Note: the PDK is modified. The flow below ran on ASAP7 with modified .lib files, in which the cells' delays, pin capacitances and power were randomly rescaled. The results are therefore not those of the original ASAP7. The other PDK files (.lef, .gds, wire RC) are unchanged.

[config.mk]
export PLATFORM = asap7
export DESIGN_NAME = axis_gap_ctrl
export DESIGN_NICKNAME = d
export VERILOG_FILES = /design/src/rtl/axis_gap_pkg.sv /design/src/rtl/axis_gap_ch.sv /design/src/rtl/axis_gap_ctrl.sv
export SDC_FILE = /design/constraint.sdc
export NUM_CORES = 1
export LEC_CHECK = 0
export BUFFER_PORTS_ARGS = -buffer_cell BUFx2_ASAP7_75t_R
export CAP_MARGIN = 20
export CORE_ASPECT_RATIO = 1.25
export CORE_MARGIN = 1
export CORE_UTILIZATION = 55
export CORNER = TC
export CTS_BUF_LIST = BUFx4_ASAP7_75t_R BUFx8_ASAP7_75t_R
export CTS_CLUSTER_DIAMETER = 8
export DETAILED_ROUTE_END_ITERATION = 7
export GPL_ROUTABILITY_DRIVEN = 0
export PLACE_DENSITY = 0.88
export SLEW_MARGIN = 20
export SYNTH_ARGS = -nofsm -noshare
export SYNTH_HDL_FRONTEND = slang
export SYNTH_SLANG_ARGS = --single-unit
export TC_NLDM_LIB_FILES = /design/modified/asap7sc7p5t_AO_RVT_TT_nldm_211120.lib /design/modified/asap7sc7p5t_INVBUF_RVT_TT_nldm_220122.lib /design/modified/asap7sc7p5t_OA_RVT_TT_nldm_211120.lib /design/modified/asap7sc7p5t_SIMPLE_RVT_TT_nldm_211120.lib /design/modified/asap7sc7p5t_SEQ_RVT_TT_nldm_220123.lib
[constraint.sdc]
# times in ps, capacitances in fF
create_clock -name clk -period 420 [get_ports clk]
set_input_delay 63 -clock clk [delete_from_list [all_inputs] [get_ports clk]]
set_output_delay 63 -clock clk [all_outputs]
set_load 5 [all_outputs]
[src/rtl/axis_gap_pkg.sv]
// Shared state encoding and default sizing for the AXIS inter-packet gap controller.
package axis_gap_pkg;

    localparam int unsigned DEF_NUM_CH      = 4;
    localparam int unsigned DEF_DELAY_WIDTH = 9;
    localparam int unsigned DEF_PKT_WIDTH   = 4;

    typedef enum logic [1:0] {
        ST_IDLE = 2'd0,
        ST_PKT  = 2'd1,
        ST_GAP  = 2'd2
    } gap_state_e;

endpackage

[src/rtl/axis_gap_ch.sv]
// Single-channel AXIS gap gate: closes the stream for a programmed number of
// cycles after every Nth packet (mode 0) or after a downstream ready drop (mode 1).
module axis_gap_ch
    import axis_gap_pkg::*;
#(
    parameter int unsigned DELAY_WIDTH = DEF_DELAY_WIDTH,
    parameter int unsigned PKT_WIDTH   = DEF_PKT_WIDTH
) (
    input  logic                   clk,
    input  logic                   reset,
    input  logic                   s_tvalid,
    input  logic                   s_tlast,
    output logic                   s_tready,
    output logic                   m_tvalid,
    input  logic                   m_tready,
    input  logic                   enable,
    input  logic                   mode,
    input  logic [DELAY_WIDTH-1:0] delay,
    input  logic [PKT_WIDTH-1:0]   pkt_per_gap,
    output logic                   active
);

    gap_state_e             state, state_nxt;
    logic [DELAY_WIDTH-1:0] gap_cnt, gap_cnt_nxt;
    logic [PKT_WIDTH-1:0]   pkt_cnt, pkt_cnt_nxt;
    logic                   rdy_q;

    logic                   gate_open_c;
    logic                   beat_c;
    logic                   trig_c;
    logic [PKT_WIDTH-1:0]   n_eff_c;
    logic [PKT_WIDTH-1:0]   pkt_cnt_inc_c;

    // The gate itself is combinational so an open channel adds no latency.
    assign gate_open_c   = (state != ST_GAP);
    assign s_tready      = m_tready & gate_open_c;
    assign m_tvalid      = s_tvalid & gate_open_c;
    assign active        = (state == ST_GAP);
    assign beat_c        = s_tvalid & s_tready;
    assign n_eff_c       = (pkt_per_gap == '0) ? PKT_WIDTH'(1) : pkt_per_gap;
    assign pkt_cnt_inc_c = PKT_WIDTH'(pkt_cnt + PKT_WIDTH'(1));

    always_ff @(posedge clk) begin
        if (reset) begin
            state   <= ST_IDLE;
            gap_cnt <= '0;
            pkt_cnt <= '0;
            rdy_q   <= 1'b0;
        end else begin
            state   <= state_nxt;
            gap_cnt <= gap_cnt_nxt;
            pkt_cnt <= pkt_cnt_nxt;
            rdy_q   <= m_tready;
        end
    end

    always_comb begin
        state_nxt   = state;
        gap_cnt_nxt = gap_cnt;
        pkt_cnt_nxt = pkt_cnt;
        trig_c      = 1'b0;
        if (!enable) begin
            state_nxt   = ST_IDLE;
            gap_cnt_nxt = '0;
            pkt_cnt_nxt = '0;
        end else if (state == ST_GAP) begin
            // Triggers are ignored here; the running gap is never extended.
            if (gap_cnt <= DELAY_WIDTH'(1)) begin
                state_nxt   = ST_IDLE;
                gap_cnt_nxt = '0;
            end else begin
                gap_cnt_nxt = gap_cnt - DELAY_WIDTH'(1);
            end
        end else begin
            if (mode) begin
                trig_c = rdy_q & ~m_tready;
            end else if (beat_c && s_tlast) begin
                if (pkt_cnt_inc_c == n_eff_c) begin
                    trig_c      = 1'b1;
                    pkt_cnt_nxt = '0;
                end else begin
                    pkt_cnt_nxt = pkt_cnt_inc_c;
                end
            end
            // A zero-length gap degenerates to a plain return to IDLE.
            if (trig_c) begin
                if (delay != '0) begin
                    state_nxt   = ST_GAP;
                    gap_cnt_nxt = delay;
                end else begin
                    state_nxt   = ST_IDLE;
                end
            end else if (beat_c) begin
                state_nxt = s_tlast ? ST_IDLE : ST_PKT;
            end
        end
    end

endmodule

[src/rtl/axis_gap_ctrl.sv]
// Multi-channel AXIS gap controller: NUM_CH independent gap gates sharing one clock.
module axis_gap_ctrl
    import axis_gap_pkg::*;
#(
    parameter int unsigned NUM_CH      = DEF_NUM_CH,
    parameter int unsigned DELAY_WIDTH = DEF_DELAY_WIDTH,
    parameter int unsigned PKT_WIDTH   = DEF_PKT_WIDTH
) (
    input  logic                          clk,
    input  logic                          reset,
    input  logic [NUM_CH-1:0]             s_tvalid,
    input  logic [NUM_CH-1:0]             s_tlast,
    output logic [NUM_CH-1:0]             s_tready,
    output logic [NUM_CH-1:0]             m_tvalid,
    input  logic [NUM_CH-1:0]             m_tready,
    input  logic [NUM_CH-1:0]             enable,
    input  logic [NUM_CH-1:0]             mode,
    input  logic [NUM_CH*DELAY_WIDTH-1:0] delay,
    input  logic [NUM_CH*PKT_WIDTH-1:0]   pkt_per_gap,
    output logic [NUM_CH-1:0]             active
);

    for (genvar i = 0; i < NUM_CH; i++) begin : g_ch
        axis_gap_ch #(
            .DELAY_WIDTH (DELAY_WIDTH),
            .PKT_WIDTH   (PKT_WIDTH)
        ) u_ch (
            .clk         (clk),
            .reset       (reset),
            .s_tvalid    (s_tvalid[i]),
            .s_tlast     (s_tlast[i]),
            .s_tready    (s_tready[i]),
            .m_tvalid    (m_tvalid[i]),
            .m_tready    (m_tready[i]),
            .enable      (enable[i]),
            .mode        (mode[i]),
            .delay       (delay[i*DELAY_WIDTH +: DELAY_WIDTH]),
            .pkt_per_gap (pkt_per_gap[i*PKT_WIDTH +: PKT_WIDTH]),
            .active      (active[i])
        );
    end

endmodule

[asap7_excerpts/config.mk]
# Some lines of asap7/config.mk
# A value set with ?= is a default, which the design's own settings replace.
export DONT_USE_CELLS          = *x1p*_ASAP7* *xp*_ASAP7*
export DONT_USE_CELLS          += SDF* ICG*
export PLACE_DENSITY ?= 0.60
export MIN_ROUTING_LAYER       ?= M2
export MIN_CLK_ROUTING_LAYER   ?= M4
export MAX_ROUTING_LAYER       ?= M7
[asap7_excerpts/tech.lef]
# Some lines of asap7/lef/asap7_tech_1x_201209.lef
LAYER M2
  TYPE ROUTING ;
  DIRECTION HORIZONTAL ;
  WIDTH 0.018 ;
  PITCH 0.045 0.036 ;
END M2
LAYER M3
  TYPE ROUTING ;
  DIRECTION VERTICAL ;
  PITCH 0.036 ;
  WIDTH 0.018 ;
END M3
LAYER M4
  TYPE ROUTING ;
  DIRECTION HORIZONTAL ;
  PITCH 0.048 ;
  WIDTH 0.024 ;
END M4
LAYER M5
  TYPE ROUTING ;
  DIRECTION VERTICAL ;
  PITCH 0.048 ;
  WIDTH 0.024 ;
END M5
LAYER M6
  TYPE ROUTING ;
  DIRECTION HORIZONTAL ;
  PITCH 0.064 ;
  WIDTH 0.032 ;
END M6
LAYER M7
  TYPE ROUTING ;
  DIRECTION VERTICAL ;
  PITCH 0.064 ;
  WIDTH 0.032 ;
  TYPE ROUTING ;
  DIRECTION VERTICAL ;
END M7
# Some lines of asap7/lef/asap7sc7p5t_28_R_1x_220121a.lef
SITE asap7sc7p5t
  CLASS CORE ;
  SIZE 0.054 BY 0.270 ;
END asap7sc7p5t
[asap7_excerpts/setRC.tcl]
# Some lines of asap7/setRC.tcl
# Resistance in kohm and capacitance in fF, per um of wire. Final timing uses extracted values instead.
set_layer_rc -layer M2 -resistance 4.62311E-02 -capacitance 1.84542E-01
set_layer_rc -layer M3 -resistance 3.63251E-02 -capacitance 1.53955E-01
set_layer_rc -layer M4 -resistance 2.03083E-02 -capacitance 1.89434E-01
set_layer_rc -layer M5 -resistance 1.93005E-02 -capacitance 1.71593E-01
set_layer_rc -layer M6 -resistance 1.18619E-02 -capacitance 1.76146E-01
set_layer_rc -layer M7 -resistance 1.25311E-02 -capacitance 1.47030E-01
set_wire_rc -signal -resistance 3.23151E-02 -capacitance 1.73323E-01
set_wire_rc -clock -resistance 5.13971E-02 -capacitance 1.44549E-01
[asap7_excerpts/modified/cells.lib]
/* Modified .lib (not the original ASAP7 values) */
/* An excerpt, not the whole library; the values are the modified ones that the flow read. It holds,
   for a selection of cell families, the type with the most total area after synthesis (run 1). Some
   cells of the worst setup path after layout (run 1) are included. Some of that path's arcs have
   their delay table, with only the index points near the path's slews and loads. The other tables
   are samples, cut to their first index points. All files have the units and conditions of the
   first. Everything else is left out. */
/* /design/modified/asap7sc7p5t_AO_RVT_TT_nldm_211120.lib (modified) */
library (asap7sc7p5t_AO_RVT_TT_nldm_211120) {
  delay_model : table_lookup;
  capacitive_load_unit (1,ff);
  leakage_power_unit : "1pW";
  time_unit : "1ps";
  voltage_unit : "1V";
  input_threshold_pct_fall : 50;
  input_threshold_pct_rise : 50;
  nom_voltage : 0.7;
  output_threshold_pct_fall : 50;
  output_threshold_pct_rise : 50;
  slew_lower_threshold_pct_fall : 10;
  slew_lower_threshold_pct_rise : 10;
  slew_upper_threshold_pct_fall : 90;
  slew_upper_threshold_pct_rise : 90;
  lu_table_template (delay_template_7x7_x1) {
    variable_1 : input_net_transition;
    variable_2 : total_output_net_capacitance;
  }
  cell (AOI22x1_ASAP7_75t_R) {
    area : 0.1458;
    leakage_power () {
      value : 112.859;
    }
    pin (Y) {
      direction : output;
      function : "(!A1 * !B1) + (!A1 * !B2) + (!A2 * !B1) + (!A2 * !B2)";
      max_capacitance : 46.08;
      timing () {
        related_pin : "A1";
        timing_sense : negative_unate;
        timing_type : combinational;
        cell_rise (delay_template_7x7_x1) {
          index_1 ("5, 10");
          index_2 ("0.72, 1.44");
          values ( \
            "17.8678, 22.1916", \
            "20.2006, 24.4192" \
          );
        }
      }
    }
    pin (A1) {
      direction : input;
      capacitance : 1.23194;
    }
    pin (A2) {
      direction : input;
      capacitance : 1.38629;
    }
    pin (B1) {
      direction : input;
      capacitance : 1.12407;
    }
    pin (B2) {
      direction : input;
      capacitance : 1.28955;
    }
  }
}
/* /design/modified/asap7sc7p5t_INVBUF_RVT_TT_nldm_220122.lib (modified) */
library (asap7sc7p5t_INVBUF_RVT_TT_nldm_211120) {
  lu_table_template (delay_template_7x7_x1) {
    variable_1 : input_net_transition;
    variable_2 : total_output_net_capacitance;
  }
  cell (BUFx2_ASAP7_75t_R) {
    area : 0.0729;
    leakage_power () {
      value : 72.3058;
    }
    pin (Y) {
      direction : output;
      function : "A";
      max_capacitance : 92.16;
      timing () {
        related_pin : "A";
        timing_sense : positive_unate;
        timing_type : combinational;
        cell_fall (delay_template_7x7_x1) {
          index_1 ("20, 40, 80, 160");
          index_2 ("2.88, 5.76");
          values ( \
            "29.501, 35.2171", \
            "36.7638, 42.5763", \
            "46.7992, 52.9109", \
            "60.7253, 67.2797" \
          );
        }
      }
    }
    pin (A) {
      direction : input;
      capacitance : 0.443452;
    }
  }
  cell (INVx1_ASAP7_75t_R) {
    area : 0.04374;
    leakage_power () {
      value : 24.5562;
    }
    pin (Y) {
      direction : output;
      function : "!A";
      max_capacitance : 46.08;
      timing () {
        related_pin : "A";
        timing_sense : negative_unate;
        timing_type : combinational;
        cell_fall (delay_template_7x7_x1) {
          index_1 ("20, 40, 80, 160, 320");
          index_2 ("1.44, 2.88, 5.76");
          values ( \
            "16.9854, 23.3702, 35.1752", \
            "22.6347, 31.2207, 44.5122", \
            "30.1217, 42.1597, 59.871", \
            "39.6734, 56.3442, 80.9349", \
            "51.4336, 74.4031, 108.367" \
          );
        }
      }
    }
    pin (A) {
      direction : input;
      capacitance : 0.750113;
    }
  }
}
/* /design/modified/asap7sc7p5t_OA_RVT_TT_nldm_211120.lib (modified) */
library (asap7sc7p5t_OA_RVT_TT_nldm_211120) {
  lu_table_template (delay_template_7x7_x1) {
    variable_1 : input_net_transition;
    variable_2 : total_output_net_capacitance;
  }
  cell (OA211x2_ASAP7_75t_R) {
    area : 0.11664;
    leakage_power () {
      value : 131.51;
    }
    pin (Y) {
      direction : output;
      function : "(A1 * B * C) + (A2 * B * C)";
      max_capacitance : 92.16;
      timing () {
        related_pin : "A1";
        timing_sense : positive_unate;
        timing_type : combinational;
        cell_rise (delay_template_7x7_x1) {
          index_1 ("5, 10, 20");
          index_2 ("1.44, 2.88");
          values ( \
            "26.8307, 31.1006", \
            "28.2677, 32.5431", \
            "31.4244, 35.6842" \
          );
        }
      }
    }
    pin (A1) {
      direction : input;
      capacitance : 0.580829;
    }
    pin (A2) {
      direction : input;
      capacitance : 0.615121;
    }
    pin (B) {
      direction : input;
      capacitance : 0.468636;
    }
    pin (C) {
      direction : input;
      capacitance : 0.4813;
    }
  }
}
/* /design/modified/asap7sc7p5t_SIMPLE_RVT_TT_nldm_211120.lib (modified) */
library (asap7sc7p5t_SIMPLE_RVT_TT_nldm_211120) {
  lu_table_template (delay_template_7x7_x1) {
    variable_1 : input_net_transition;
    variable_2 : total_output_net_capacitance;
  }
  power_lut_template (power_template_7x7_x1) {
    variable_1 : input_transition_time;
    variable_2 : total_output_net_capacitance;
  }
  cell (AND2x2_ASAP7_75t_R) {
    area : 0.08748;
    leakage_power () {
      value : 101.854;
    }
    pin (Y) {
      direction : output;
      function : "(A * B)";
      max_capacitance : 92.16;
      timing () {
        related_pin : "A";
        timing_sense : positive_unate;
        timing_type : combinational;
        cell_rise (delay_template_7x7_x1) {
          index_1 ("5, 10");
          index_2 ("1.44, 2.88, 5.76");
          values ( \
            "26.0967, 30.9089, 39.2697", \
            "27.7235, 32.5212, 40.9141" \
          );
        }
      }
      internal_power () {
        related_pin : "B";
        rise_power (power_template_7x7_x1) {
          index_1 ("5, 10");
          index_2 ("1.44, 2.88");
          values ( \
            "0.131323, 0.137268", \
            "0.128786, 0.134666" \
          );
        }
      }
    }
    pin (A) {
      direction : input;
      capacitance : 0.463993;
    }
    pin (B) {
      direction : input;
      capacitance : 0.505269;
    }
  }
  cell (NAND2x1_ASAP7_75t_R) {
    area : 0.08748;
    leakage_power () {
      value : 74.8131;
    }
    pin (Y) {
      direction : output;
      function : "(!A) + (!B)";
      max_capacitance : 46.08;
      timing () {
        related_pin : "A";
        timing_sense : negative_unate;
        timing_type : combinational;
        cell_rise (delay_template_7x7_x1) {
          index_1 ("20, 40, 80");
          index_2 ("5.76, 11.52");
          values ( \
            "32.8124, 53.5843", \
            "39.7867, 60.3299", \
            "53.0957, 74.2805" \
          );
        }
      }
    }
    pin (A) {
      direction : input;
      capacitance : 0.901067;
    }
    pin (B) {
      direction : input;
      capacitance : 0.901201;
    }
  }
  cell (NOR2x1_ASAP7_75t_R) {
    area : 0.08748;
    leakage_power () {
      value : 34.4664;
    }
    pin (Y) {
      direction : output;
      function : "(!A * !B)";
      max_capacitance : 46.08;
      timing () {
        related_pin : "A";
        timing_sense : negative_unate;
        timing_type : combinational;
        cell_rise (delay_template_7x7_x1) {
          index_1 ("5, 10, 20");
          index_2 ("0.72, 1.44, 2.88");
          values ( \
            "8.64141, 11.2537, 16.3999", \
            "10.0414, 12.6743, 17.8473", \
            "12.2642, 15.1939, 20.3946" \
          );
        }
      }
    }
    pin (A) {
      direction : input;
      capacitance : 1.1015;
    }
    pin (B) {
      direction : input;
      capacitance : 1.1189;
    }
  }
  cell (OR3x1_ASAP7_75t_R) {
    area : 0.08748;
    leakage_power () {
      value : 46.4297;
    }
    pin (Y) {
      direction : output;
      function : "(A) + (B) + (C)";
      max_capacitance : 46.08;
      timing () {
        related_pin : "A";
        timing_sense : positive_unate;
        timing_type : combinational;
        cell_rise (delay_template_7x7_x1) {
          index_1 ("5, 10, 20");
          index_2 ("0.72, 1.44, 2.88");
          values ( \
            "12.2403, 15.0558, 20.4062", \
            "13.782, 16.5921, 21.951", \
            "16.427, 19.2439, 24.6087" \
          );
        }
      }
    }
    pin (A) {
      direction : input;
      capacitance : 0.591509;
    }
    pin (B) {
      direction : input;
      capacitance : 0.553062;
    }
    pin (C) {
      direction : input;
      capacitance : 0.553348;
    }
  }
  cell (XNOR2x2_ASAP7_75t_R) {
    area : 0.16038;
    leakage_power () {
      value : 94.6148;
    }
    pin (Y) {
      direction : output;
      function : "(A * B) + (!A * !B)";
      max_capacitance : 92.16;
      timing () {
        related_pin : "A";
        timing_sense : positive_unate;
        timing_type : combinational;
        when : "B";
        cell_rise (delay_template_7x7_x1) {
          index_1 ("5, 10");
          index_2 ("1.44, 2.88, 5.76");
          values ( \
            "21.4503, 25.0704, 31.2872", \
            "22.5813, 26.2009, 32.4189" \
          );
        }
      }
      internal_power () {
        related_pin : "B";
        when : "!A";
        rise_power (power_template_7x7_x1) {
          index_1 ("5, 10");
          index_2 ("1.44, 2.88, 5.76");
          values ( \
            "0.323196, 0.328369, 0.333452", \
            "0.320583, 0.325542, 0.330439" \
          );
        }
      }
    }
    pin (A) {
      direction : input;
      capacitance : 0.904569;
    }
    pin (B) {
      direction : input;
      capacitance : 0.874524;
    }
  }
}
/* /design/modified/asap7sc7p5t_SEQ_RVT_TT_nldm_220123.lib (modified) */
library (asap7sc7p5t_SEQ_RVT_TT_nldm_220123) {
  lu_table_template (delay_template_7x7) {
    variable_1 : input_net_transition;
    variable_2 : total_output_net_capacitance;
  }
  power_lut_template (passive_power_template_7x1) {
    variable_1 : input_transition_time;
  }
  cell (DFFHQNx1_ASAP7_75t_R) {
    area : 0.2916;
    leakage_power () {
      value : 110.274;
    }
    pin (QN) {
      direction : output;
      function : "IQN";
      max_capacitance : 46.08;
      timing () {
        related_pin : "CLK";
        timing_sense : non_unate;
        timing_type : rising_edge;
        cell_rise (delay_template_7x7) {
          index_1 ("20, 40");
          index_2 ("1.44, 2.88");
          values ( \
            "62.9918, 71.8021", \
            "68.9892, 77.8058" \
          );
        }
      }
    }
    pin (CLK) {
      direction : input;
      capacitance : 0.43201;
      internal_power () {
        when : "(!D * !QN)";
        fall_power (passive_power_template_7x1) {
          index_1 ("5, 10, 20");
          values ( \
            "0.407424, 0.404988, 0.400799" \
          );
        }
      }
    }
    pin (D) {
      direction : input;
      capacitance : 0.508528;
    }
    ff (IQN,IQNN) {
      clocked_on : "CLK";
      next_state : "!D";
    }
  }
}
Results with the modified .lib:
# After elaboration in Yosys (flattened, before gate mapping)
# Index checks and enable logic that the tools add are counted.
[word_totals]
wordCells = 184
n_memories = 0
output_inout_bits = 12
reg_bits = 64
rom_bits = 0
latchBits = 0
ramBits = 0
[op_classes]
bitwise_logic = 32
addsub = 8
shift = 0
n_reduce_logical = 40
n_mul = 0
div = 0
n_eq_ne = 16
order_cmp = 4
n_mux = 68
[ops]
columns = ["operator", "count"]
rows = [
  ["two-way mux 9 bit", 16],
  ["two-way mux 2 bit", 20],
  ["less-or-equal comparator 9 x 1 -> 1 bit, second input constant", 4],
  ["nonzero test 9 bit", 4],
  ["subtractor 9 x 1 -> 9 bit, second input constant", 4],
  ["two-way mux 4 bit", 8],
  ["two-way mux 1 bit", 24],
  ["adder 4 x 1 -> 4 bit, second input constant", 4],
  ["AND 1 bit", 16],
  ["== test 4 bit", 4],
  ["zero test 4 bit", 4],
  ["inequality test 2 bit, second input constant", 8],
  ["inverter 1 bit", 16],
  ["AND reduction 2 bit", 8],
  ["nonzero test 2 bit", 8],
  ["AND reduction 3 bit", 4],
  ["nonzero test 3 bit", 4],
  ["== test 2 bit, second input constant", 4],
  ["OR reduction 2 bit", 4],
  ["logical AND 1 bit", 4],
]

# Logic depth before layout (Yosys ltp)
# Gate-level depths: netlist (run 1).
[depth]
word_depth = 10
mapped_depth = 9

# Hierarchy
# Synthesis (run 1) repeated with hierarchy kept, for this count alone.
[unflattened]
cells_unflattened = 572
area_unflattened_um2 = 68.993
[by_module_without_submodules]
columns = ["module", "cells_per_inst", "n_inst", "area_per_inst_um2", "seq_area_each_um2"]
rows = [
  ["axis_gap_ch", 143, 4, 17.248, 4.666],
]

# Least setup slack after synthesis (run 1)
# No wires, ideal clock.
[synth_path]
kind = "flip-flop to flip-flop"
from = "register g_ch[3].u_ch.pkt_cnt[1]"
to = "register g_ch[3].u_ch.gap_cnt[2]"
stages_incl_launch_ff = 10
period_less_slack_ps = 332.4
t_arrival_ps = 310.1
required_ps = 397.6
setup_slack_ps = 87.6
cell_sequence = "DFFHQNx1 -> BUFx6f -> OA21x2 -> OR3x1 -> AND5x2 -> AO221x1 -> BUFx6f -> BUFx12f -> NAND2x1 -> OA211x2"
[synth_between]
elab_chain_len = 9
[synth_lines]
columns = ["element", "line_no", "text"]
rows = [
  ["start, declared", "axis_gap_ch.sv:25", "logic [PKT_WIDTH-1:0] pkt_cnt, pkt_cnt_nxt;"],
  ["start signal, assigned", "axis_gap_ch.sv:52", "pkt_cnt <= pkt_cnt_nxt;"],
  ["adder 4 x 1 -> 4 bit", "axis_gap_ch.sv:41", "assign pkt_cnt_inc_c = PKT_WIDTH'(pkt_cnt + PKT_WIDTH'(1));"],
  ["== test 4 bit", "axis_gap_ch.sv:78", "if (pkt_cnt_inc_c == n_eff_c) begin"],
  ["two-way mux 1 bit", "axis_gap_ch.sv:78", ""],
  ["two-way mux 1 bit", "axis_gap_ch.sv:77", "end else if (beat_c && s_tlast) begin"],
  ["two-way mux 1 bit", "axis_gap_ch.sv:75", "if (mode) begin"],
  ["two-way mux 1 bit", "axis_gap_ch.sv:66", "end else if (state == ST_GAP) begin"],
  ["two-way mux 1 bit", "axis_gap_ch.sv:62", "if (!enable) begin"],
  ["nonzero test 2 bit (no source line)", "-", ""],
  ["AND reduction 2 bit (no source line)", "-", ""],
  ["end signal, assigned", "axis_gap_ch.sv:51", "gap_cnt <= gap_cnt_nxt;"],
  ["end, declared", "axis_gap_ch.sv:24", "logic [DELAY_WIDTH-1:0] gap_cnt, gap_cnt_nxt;"],
]
# Every way passes these cells. The select of a mux whose other input is x is not followed.
# A chain may end at the register's enable or synchronous reset.

# Worst setup path in the final report (run 1)
[layout_path]
from = "register g_ch[2].u_ch.state[1]"
to = "output port active[2]"
[layout_between]
elab_chain_len = 1
[layout_lines]
columns = ["element", "line_no", "text"]
rows = [
  ["start, declared", "axis_gap_ch.sv:23", "gap_state_e state, state_nxt;"],
  ["start signal, assigned", "axis_gap_ch.sv:50", "state <= state_nxt;"],
  ["== test 2 bit", "axis_gap_ch.sv:38", "assign active = (state == ST_GAP);"],
  ["end, declared", "axis_gap_ctrl.sv:20", "output logic [NUM_CH-1:0] active"],
]
# Every way passes these cells.

# The excerpt's cells in the synthesized netlist (run 1)
[synth_cell_usage]
columns = ["cell", "count", "total_area_um2"]
rows = [
  ["DFFHQNx1", 64, 18.662],
  ["XNOR2x2", 35, 5.613],
  ["AND2x2", 44, 3.849],
  ["NAND2x1", 40, 3.499],
  ["OA211x2", 24, 2.799],
  ["AOI22x1", 19, 2.770],
  ["INVx1", 54, 2.362],
  ["OR3x1", 27, 2.362],
  ["BUFx2", 25, 1.822],
  ["NOR2x1", 14, 1.225],
  ["other types (35)", 200, 23.838],
  ["all cells", 546, 68.803],
]

# Worst setup path after layout (run 1), arc by arc
# Loads are pin plus wire capacitance. Wire resistance can move a delay away from a plain table lookup.
[layout_path_start]
kind = "flip-flop to output port"
launch_clk_at_ps = 66.2
[layout_path_arcs]
columns = ["cell", "arc", "edges", "wire_delay_in_ps", "input_slew_ps", "load_fF", "cell_delay_ps", "out_arrival_ps"]
rows = [
  ["DFFHQNx1", "CLK -> QN", "rise -> rise", 0.0, 21.7, 1.94, 66.5, 132.7],
  ["INVx1", "A -> Y", "rise -> fall", 0.2, 32.7, 2.20, 24.5, 157.4],
  ["NAND2x1", "A -> Y", "fall -> rise", 0.2, 29.0, 9.21, 47.6, 205.1],
  ["INVx1", "A -> Y", "rise -> fall", 1.1, 83.7, 5.53, 58.9, 265.1],
  ["BUFx2", "A -> Y", "fall -> fall", 0.2, 71.6, 5.12, 49.2, 314.6],
]
[layout_path_end]
t_arrival_ps = 315.0
required_ps = 357.0
setup_slack_ps = 42.0

Results with the modified .lib:
==> results.md, run 1 <==
* Status: finished clean
* First-pass GRT wire length at 2120 microns
* H-tree depth at 3
* Die X at 12.0 microns
* Post-DP HPWL at 1030 microns
* Max clock buf depth at 2
* Fin. max-slew vios at 0
* Relative slew slack at 65.1%
* Via-to-Cell Ratio at 7.07
* Largest family of logic cells by synthesized area: simple AND/OR/NAND/NOR gates
* Post-synthesis sequential area ratio at 27.1%
* FILL cells at 600
* Hold Path Stages at 3
* Depth of the most critical reg-to-reg path at 6
* CP Class: register to primary output
* Vias in the first global route at 4,959
* Routed wire length at 1290 microns
* DIE HEIGHT at 14.5 microns
* GR Overflow Total at 0
* CTS buffer count at 9
* XOR/XNOR share of the synthesized area at 12.0%
* Area contributors post-synth: DFFHQNx1, XNOR2x2, AND2x2, NAND2x1, AND3x1
* DR iter-0 viols at 85
* Final WS setup at 42.0 ps
* Die ar. at 174 sq um
* Synth Cell Area at 68.8 sq um
* Post-CTS sizing at 0
* R2R Setup Slk at 45 ps
* Period utilization at 90.0%
* Synth top cells by count: DFFHQNx1, INVx1, AND2x2, NAND2x1, XNOR2x2
* Setup crit end kind: primary output
* CTS tree: built
* Clock slew at reported path FFs at 23 ps
* Flops & latches, synth at 64
* Worst skew pair latency at 67 ps
* Total GRT Usage at 9.05%
* Count leader, synth: DFFHQNx1
* Sink Count at 64
* Avg Inst Size Synth at 0.126 sq um
* Cell taking the most area after synthesis: DFFHQNx1
* Most used flip-flop cell after synthesis: DFFHQNx1
* Hold endpoint: g_ch[0].u_ch.state[0]
* Root Driver: BUFx4
* Pwr dens at 4370 nW/um^2
* Cell Rows at 46
* Worst Tran Pin Value at 112 ps
* Cells after Synth at 546
* Cts hold-fix bufs at 0
* Crit-path max FO at 11
* Worst R2R Start: g_ch[0].u_ch.pkt_cnt[1]
* M3 wire len at 682 microns
* Fraction of registers with async set/reset at 0%
* Simple-gate share of the synthesized area at 29.6%
* Final Setup Violations at 0
* Library cells used by synthesis at 45
* Leakage power total at 0.0400 uW
* Routed wl M4 at 126 microns
* Area share of fa/ha/maj cells after synthesis at 0%
* R2r endpoint: g_ch[0].u_ch.gap_cnt[6]
* Top cell type's share of synthesized area at 27.1%
* Vias at 4,991
* Routed wire per std cell at 1.82 microns
* Io pins at 86
* Syn nets at 620
* DRT M2 WL at 420 microns
* YS warnings at 1
* # DRC at 0
* DR pass1 iterations at 4
* Hold crit path type: primary input to register
* Post-CTS Setup Inserts at 0
* RSZ-0062 raised after global routing: no
* Skew final at 4.37 ps
* Final Non-Filler Cells at 706
* Critical path arrival at 315 ps
* Max IR drop VDD at 1.58 mV
* Final min period at 378 ps
* Post-place setup slack at 41.8 ps
* Placed cell count at 690
* Fraction of layout cells with a size suffix above 1 at 44.0%
* Hold path start: reset
* Ant. Diodes at 0
* WP data required at 357 ps
* IO Port Bufs at 85
* Final nets at 683
* Compound-Gate Fraction of Synth Area at 22.0%
* Area Overhead vs Synth at 10.2%
* Final hold violations at 0
* Antenna Nets Post-Route at 0
* Worst Setup Start Kind: register
* Starting Density at 55.8%
* Setup TNS Final at 0 ps
* Max Cap Violations at 0
* Fmax at 2650 MHz
* Core area at 123 sq um
* Pin count of the biggest net entering global routing at 17
==> worst max-delay path, cell delays in order (launching register included) <==
cell and delay [ps]:
DFFHQNx1 67, INVx1 25, NAND2x1 48, INVx1 59
BUFx2 49
==> metrics by stage <==
stage	total power [uW]	instance area, sq um	util (%)	hold slack, ps
6_report	332	75.8	61.4	25.9
5_1_grt	341	75.8	61.4	23.6
4_1_cts	332	75.8	61.4	24.7
3_5_place_dp	215	74.4	60.3	73.6
3_3_place_gp	214	74.4	60.3	72.9
2_1_floorplan	194	68.8	-	70.4
==> worst max path at each step <==
| stage | cells after the start | end | startpoint |
|---|---|---|---|
| final | 4 | active[2] | g_ch[2].u_ch.state[1] |
| after global routing | 4 | active[2] | g_ch[2].u_ch.state[1] |
| after CTS | 4 | active[2] | g_ch[2].u_ch.state[1] |
| after detailed placement | 7 | g_ch[0].u_ch.gap_cnt[6] | m_tready[0] |
| after global placement | 7 | g_ch[0].u_ch.gap_cnt[5] | m_tready[0] |
| after floorplan | 9 | g_ch[3].u_ch.gap_cnt[2] | g_ch[3].u_ch.pkt_cnt[1] |
==> routing by layer <==
layer | GRT usage (%) | up-vias | part of all wire (%)
M1 | - | 2011 | -
M2 | 17.2 | 2628 | 33
M3 | 20.1 | 301 | 53
M4 | 2.57 | 51 | 9.8
M5 | 3.92 | 0 | 4.5
M6 | 0 | 0 | 0
M7 | 0 | - | 0
==> state kept, by name, indices dropped and copies added (netlist names) <==
name               count
g_ch.u_ch.gap_cnt     36
g_ch.u_ch.state        8
g_ch.u_ch.rdy_q        4
g_ch.u_ch.pkt_cnt     16
==> cell families after synthesis <==
group / Yosys count
compound gates: 123
xor+xnor: 51
buf+inv: 96
flops: 64
simple gates: 212
==> area by class of cell <==
class                           instances  area (sq um)  area share (%)
Inverter                               56          2.57            3.38
Tap cell                               92          2.68            3.54
Timing Repair Buffer                   92          6.81            8.98
Sequential cell                        64          18.7            24.6
Clock inverter                          5         0.262           0.346
Multi-Input combinational cell        386          43.7            57.7
Clock buffer                           11          1.12            1.48
==> power by group <==
| group | internal [uW] | switching (uW) | leakage, uW |
|---|---|---|---|
| registers | 130 | 3.73 | 0.00676 |
| clock network | 60.3 | 61.3 | 0.000794 |
| logic | 35.8 | 40.4 | 0.0325 |
==> cells in the final DEF (no fill, tap or decap), drive strengths merged <==
master,n
OR2,11
OA33,1
OA211,24
OA31,1
OR5,3
OAI21,12
AND3,35
AOI211,3
XNOR2,39
AND5,9
OAI22,1
INV,61
NOR3,3
OR3,27
AO32,7
DFFHQN,64
AOI21,14
AND2,44
OR4,10
XOR2,12
AO221,6
OA21,21
AOI22,19
BUF,103
AND4,13
NOR2,16
AO211,2
AO21,11
AO31,1
NAND2,41
Note: power is estimated with default switching activity, not from simulation.
==> run 2: changes to the inputs <==
ABC_AREA = 1   (was not set)
PLACE_DENSITY = 0.84   (was 0.88)
Results with the modified .lib:
==> results.md, run 2 <==
* Routed wire per std cell at 1.50 microns (-18%)
* CP Class: register to primary output
* Slowest CP cell: DFFHQNx1
* Die ar. at 191 sq um (+9.5%)
* DR iter-0 viols at 80 (-5.9%)
* Ant. Diodes at 0 (unchanged)
* Fraction of layout cells with a size suffix above 1 at 35.4% (-8.6 points)
* Final nets at 812 (+19%)
* M3 wire len at 676 microns (-0.88%)
* Status: finished clean
* Period utilization at 86.6% (-3.4 points)
* CTS buffer count at 9 (unchanged)
* YS warnings at 1 (unchanged)
* Top flop regs: g_ch.u_ch.gap_cnt: 36 flops, g_ch.u_ch.pkt_cnt: 16 flops, g_ch.u_ch.state: 8 flops
* Clock slew at reported path FFs at 25 ps (+2 ps)
* Area contributors post-synth: DFFHQNx1, NAND2x1, XOR2x2, NOR2x1, OAI21x1
* Cell Rows at 48 (+4.3%)
* Post-place setup slack at 59.5 ps (+17.8 ps)
* Max FFs per register at 36 (unchanged)
* Vias in the first global route at 5,342 (+7.7%)
* Area Overhead vs Synth at 10.7%
* Crit-path max FO at 14 (+3)
* DR pass1 iterations at 3 (-1)
* Setup crit end kind: primary output
* Die X at 12.5 microns (+4.5%)
* Max IR drop VDD at 2.65 mV (+68%)
* First-pass GRT wire length at 2160 microns (+2.2%)
* RSZ-0062 raised after global routing: no
* H-tree depth at 3 (unchanged)
* Routed wire length at 1260 microns (-2.0%)
* Post-synthesis sequential area ratio at 24.4% (-2.7 points)
* Library cells used by synthesis at 31 (-31%)
* Most used flip-flop cell after synthesis: DFFHQNx1
* # DRC at 0 (unchanged)
* Pin count of the biggest net entering global routing at 17 (unchanged)
* Antenna Nets Post-Route at 0 (unchanged)
* Final Non-Filler Cells at 839 (+19%)
* Flops & latches, synth at 64 (unchanged)
* Area of the multi-input gates at 50.0 sq um (+14%)
* Final Setup Violations at 0 (unchanged)
* WP data required at 357 ps (about the same)
* Relative slew slack at 52.2% (-13 points)
* Core area at 136 sq um (+10%)
* Crit path max-delay family: buffers and inverters
* Max Cap Violations at 0 (unchanged)
* Post-CTS sizing at 0 (unchanged)
* Fin. max-slew vios at 0 (unchanged)
* Worst Tran Pin Value at 153 ps (+41.2 ps)
* Hold crit path type: primary input to register
* Final hold violations at 0 (unchanged)
* Io pins at 86 (unchanged)
* Setup TNS Final at 0 ps (unchanged)
* Skew final at 4.82 ps (+0.449 ps)
* Avg Inst Size Synth at 0.115 sq um (-8.6%)
* DIE HEIGHT at 15.2 microns (+4.7%)
* Commonest non-fill, non-tap cell in the layout: NAND2x1
* DRT M2 WL at 444 microns (+5.7%)
* Worst Setup Start Kind: register
* Commonest cells after routing, fill and taps aside: NAND2x1, INVx1, BUFx2
* Post-CTS Setup Inserts at 0 (unchanged)
* Worst skew pair latency at 66 ps (about the same)
* Synth top cells by count: NAND2x1, INVx1, NOR2x1, DFFHQNx1, XOR2x2
* Largest stage delay on the critical path at 65 ps (-2 ps)
* FILL cells at 713 (+19%)
* Most flops, register: g_ch.u_ch.gap_cnt
* Synth Cell Area at 76.5 sq um (+11%)
* Starting Density at 56.4% (+0.60 points)
* Max clock buf depth at 2 (unchanged)
* Vias at 5,083 (+1.8%)
* Root Driver: BUFx4
* Buffers & Inverters on Critical Path at 3 (unchanged)
* Syn nets at 738 (+19%)
* Leakage power total at 0.0426 uW (+6.4%)
* Critical path arrival at 301 ps (-14 ps)
* Crit-path cells: INVx2 -> NAND2x2 -> INVx1 -> NOR2x1 -> BUFx2
* Routed wl M4 at 78 microns (-38%)
* Top cell type's share of synthesized area at 24.4% (-2.7 points)
* Placed cell count at 823 (+19%)
* IO Port Bufs at 85 (unchanged)
* CTS tree: built
* Cells after Synth at 664 (+22%)
* Fmax at 2750 MHz (+3.9%)
* Sink Count at 64 (unchanged)
* Count leader, synth: NAND2x1
* Via-to-Cell Ratio at 6.06 (-14%)
* Pwr dens at 4180 nW/um^2 (-4.3%)
* Storage element area at 18.7 sq um (unchanged)
* Cell taking the most area after synthesis: DFFHQNx1
* Fraction of registers with async set/reset at 0% (unchanged)
* Cts hold-fix bufs at 0 (unchanged)
* Final min period at 364 ps (-14.3 ps)
* Post-DP HPWL at 1050 microns (+1.7%)
* GR Overflow Total at 0 (unchanged)
* Final WS setup at 56.4 ps (+14.3 ps)
* Total GRT Usage at 8.34% (-0.71 points)
==> run 2: cell count changes after synthesis, moves of 19 or more <==
cell and change:
OA21x2 +19, INVx1 +53, AND3x1 -31, OAI21x1 +32, XNOR2x2 -27, AOI22x1 -19, NOR2x1 +58, OA211x2 -22
NAND2x1 +87, AND2x2 -28, XOR2x2 +35
==> run 2: final cells by class <==
type | instances | share of cell area (%)
clock buffers | 10 | 1.21
clock inverters | 6 | 0.430
inverters | 117 | 6.23
multi-input cells | 457 | 59.1
flip-flops and latches | 64 | 22.0
well taps | 96 | 3.31
repair buffers | 89 | 7.73
==> run 2: cells by family (layout without fill, tap and decap cells) <==
logic type / after synthesis / count (layout) / share of synthesized area [%]
buf+inv: 143 / 222 / 10.2
compound gates: 98 / 98 / 14.7
simple gates: 305 / 305 / 39.3
flops: 64 / 64 / 24.4
xor+xnor: 54 / 54 / 11.3
==> run 2: metrics by stage <==
step	instance area [sq um]	utilization (%)	total power [uW]	hold WS [ps]
finish	84.7	62.4	354	20.0
global route	84.7	62.4	367	16.5
CTS	84.7	62.4	356	17.9
detailed placement	83.3	61.4	239	77.0
global placement	83.3	61.4	237	76.2
floorplan	76.5	-	218	70.8
==> run 2: layer usage <==
metal  up-vias  part of all wire [%]  global-route usage, %
M3         182                    54                   18.7
M1        2183                     -                      -
M4          55                   6.2                   2.21
M2        2663                    35                   16.2
M5           0                   4.9                   3.02
M6           0                     0                      0
M7           -                     0                      0
==> run 2: worst paths after layout <==
path / startpoint / endpoint / slack, ps / cells past startpoint
worst max register to register: g_ch[3].u_ch.state[1] / g_ch[3].u_ch.gap_cnt[6] / 58 / 13
worst min register to register: g_ch[2].u_ch.gap_cnt[8] / g_ch[2].u_ch.gap_cnt[8] / 77 / 2
worst max-delay path: g_ch[0].u_ch.state[1] / s_tready[0] / 56 / 5
worst min-delay path: delay[35] / g_ch[3].u_ch.gap_cnt[8] / 20 / 3
==> run 2: report_power, final <==
part	total [uW]	internal, uW	switching [uW]
Combinational	99.3	42.8	56.5
Clock	121	56.6	64.1
Sequential	134	131	3.32
==> run 2: tightest hold or removal path: stages <==
cell and delay (ps):
BUFx2 19, OAI21x1 13, NOR2x1 10
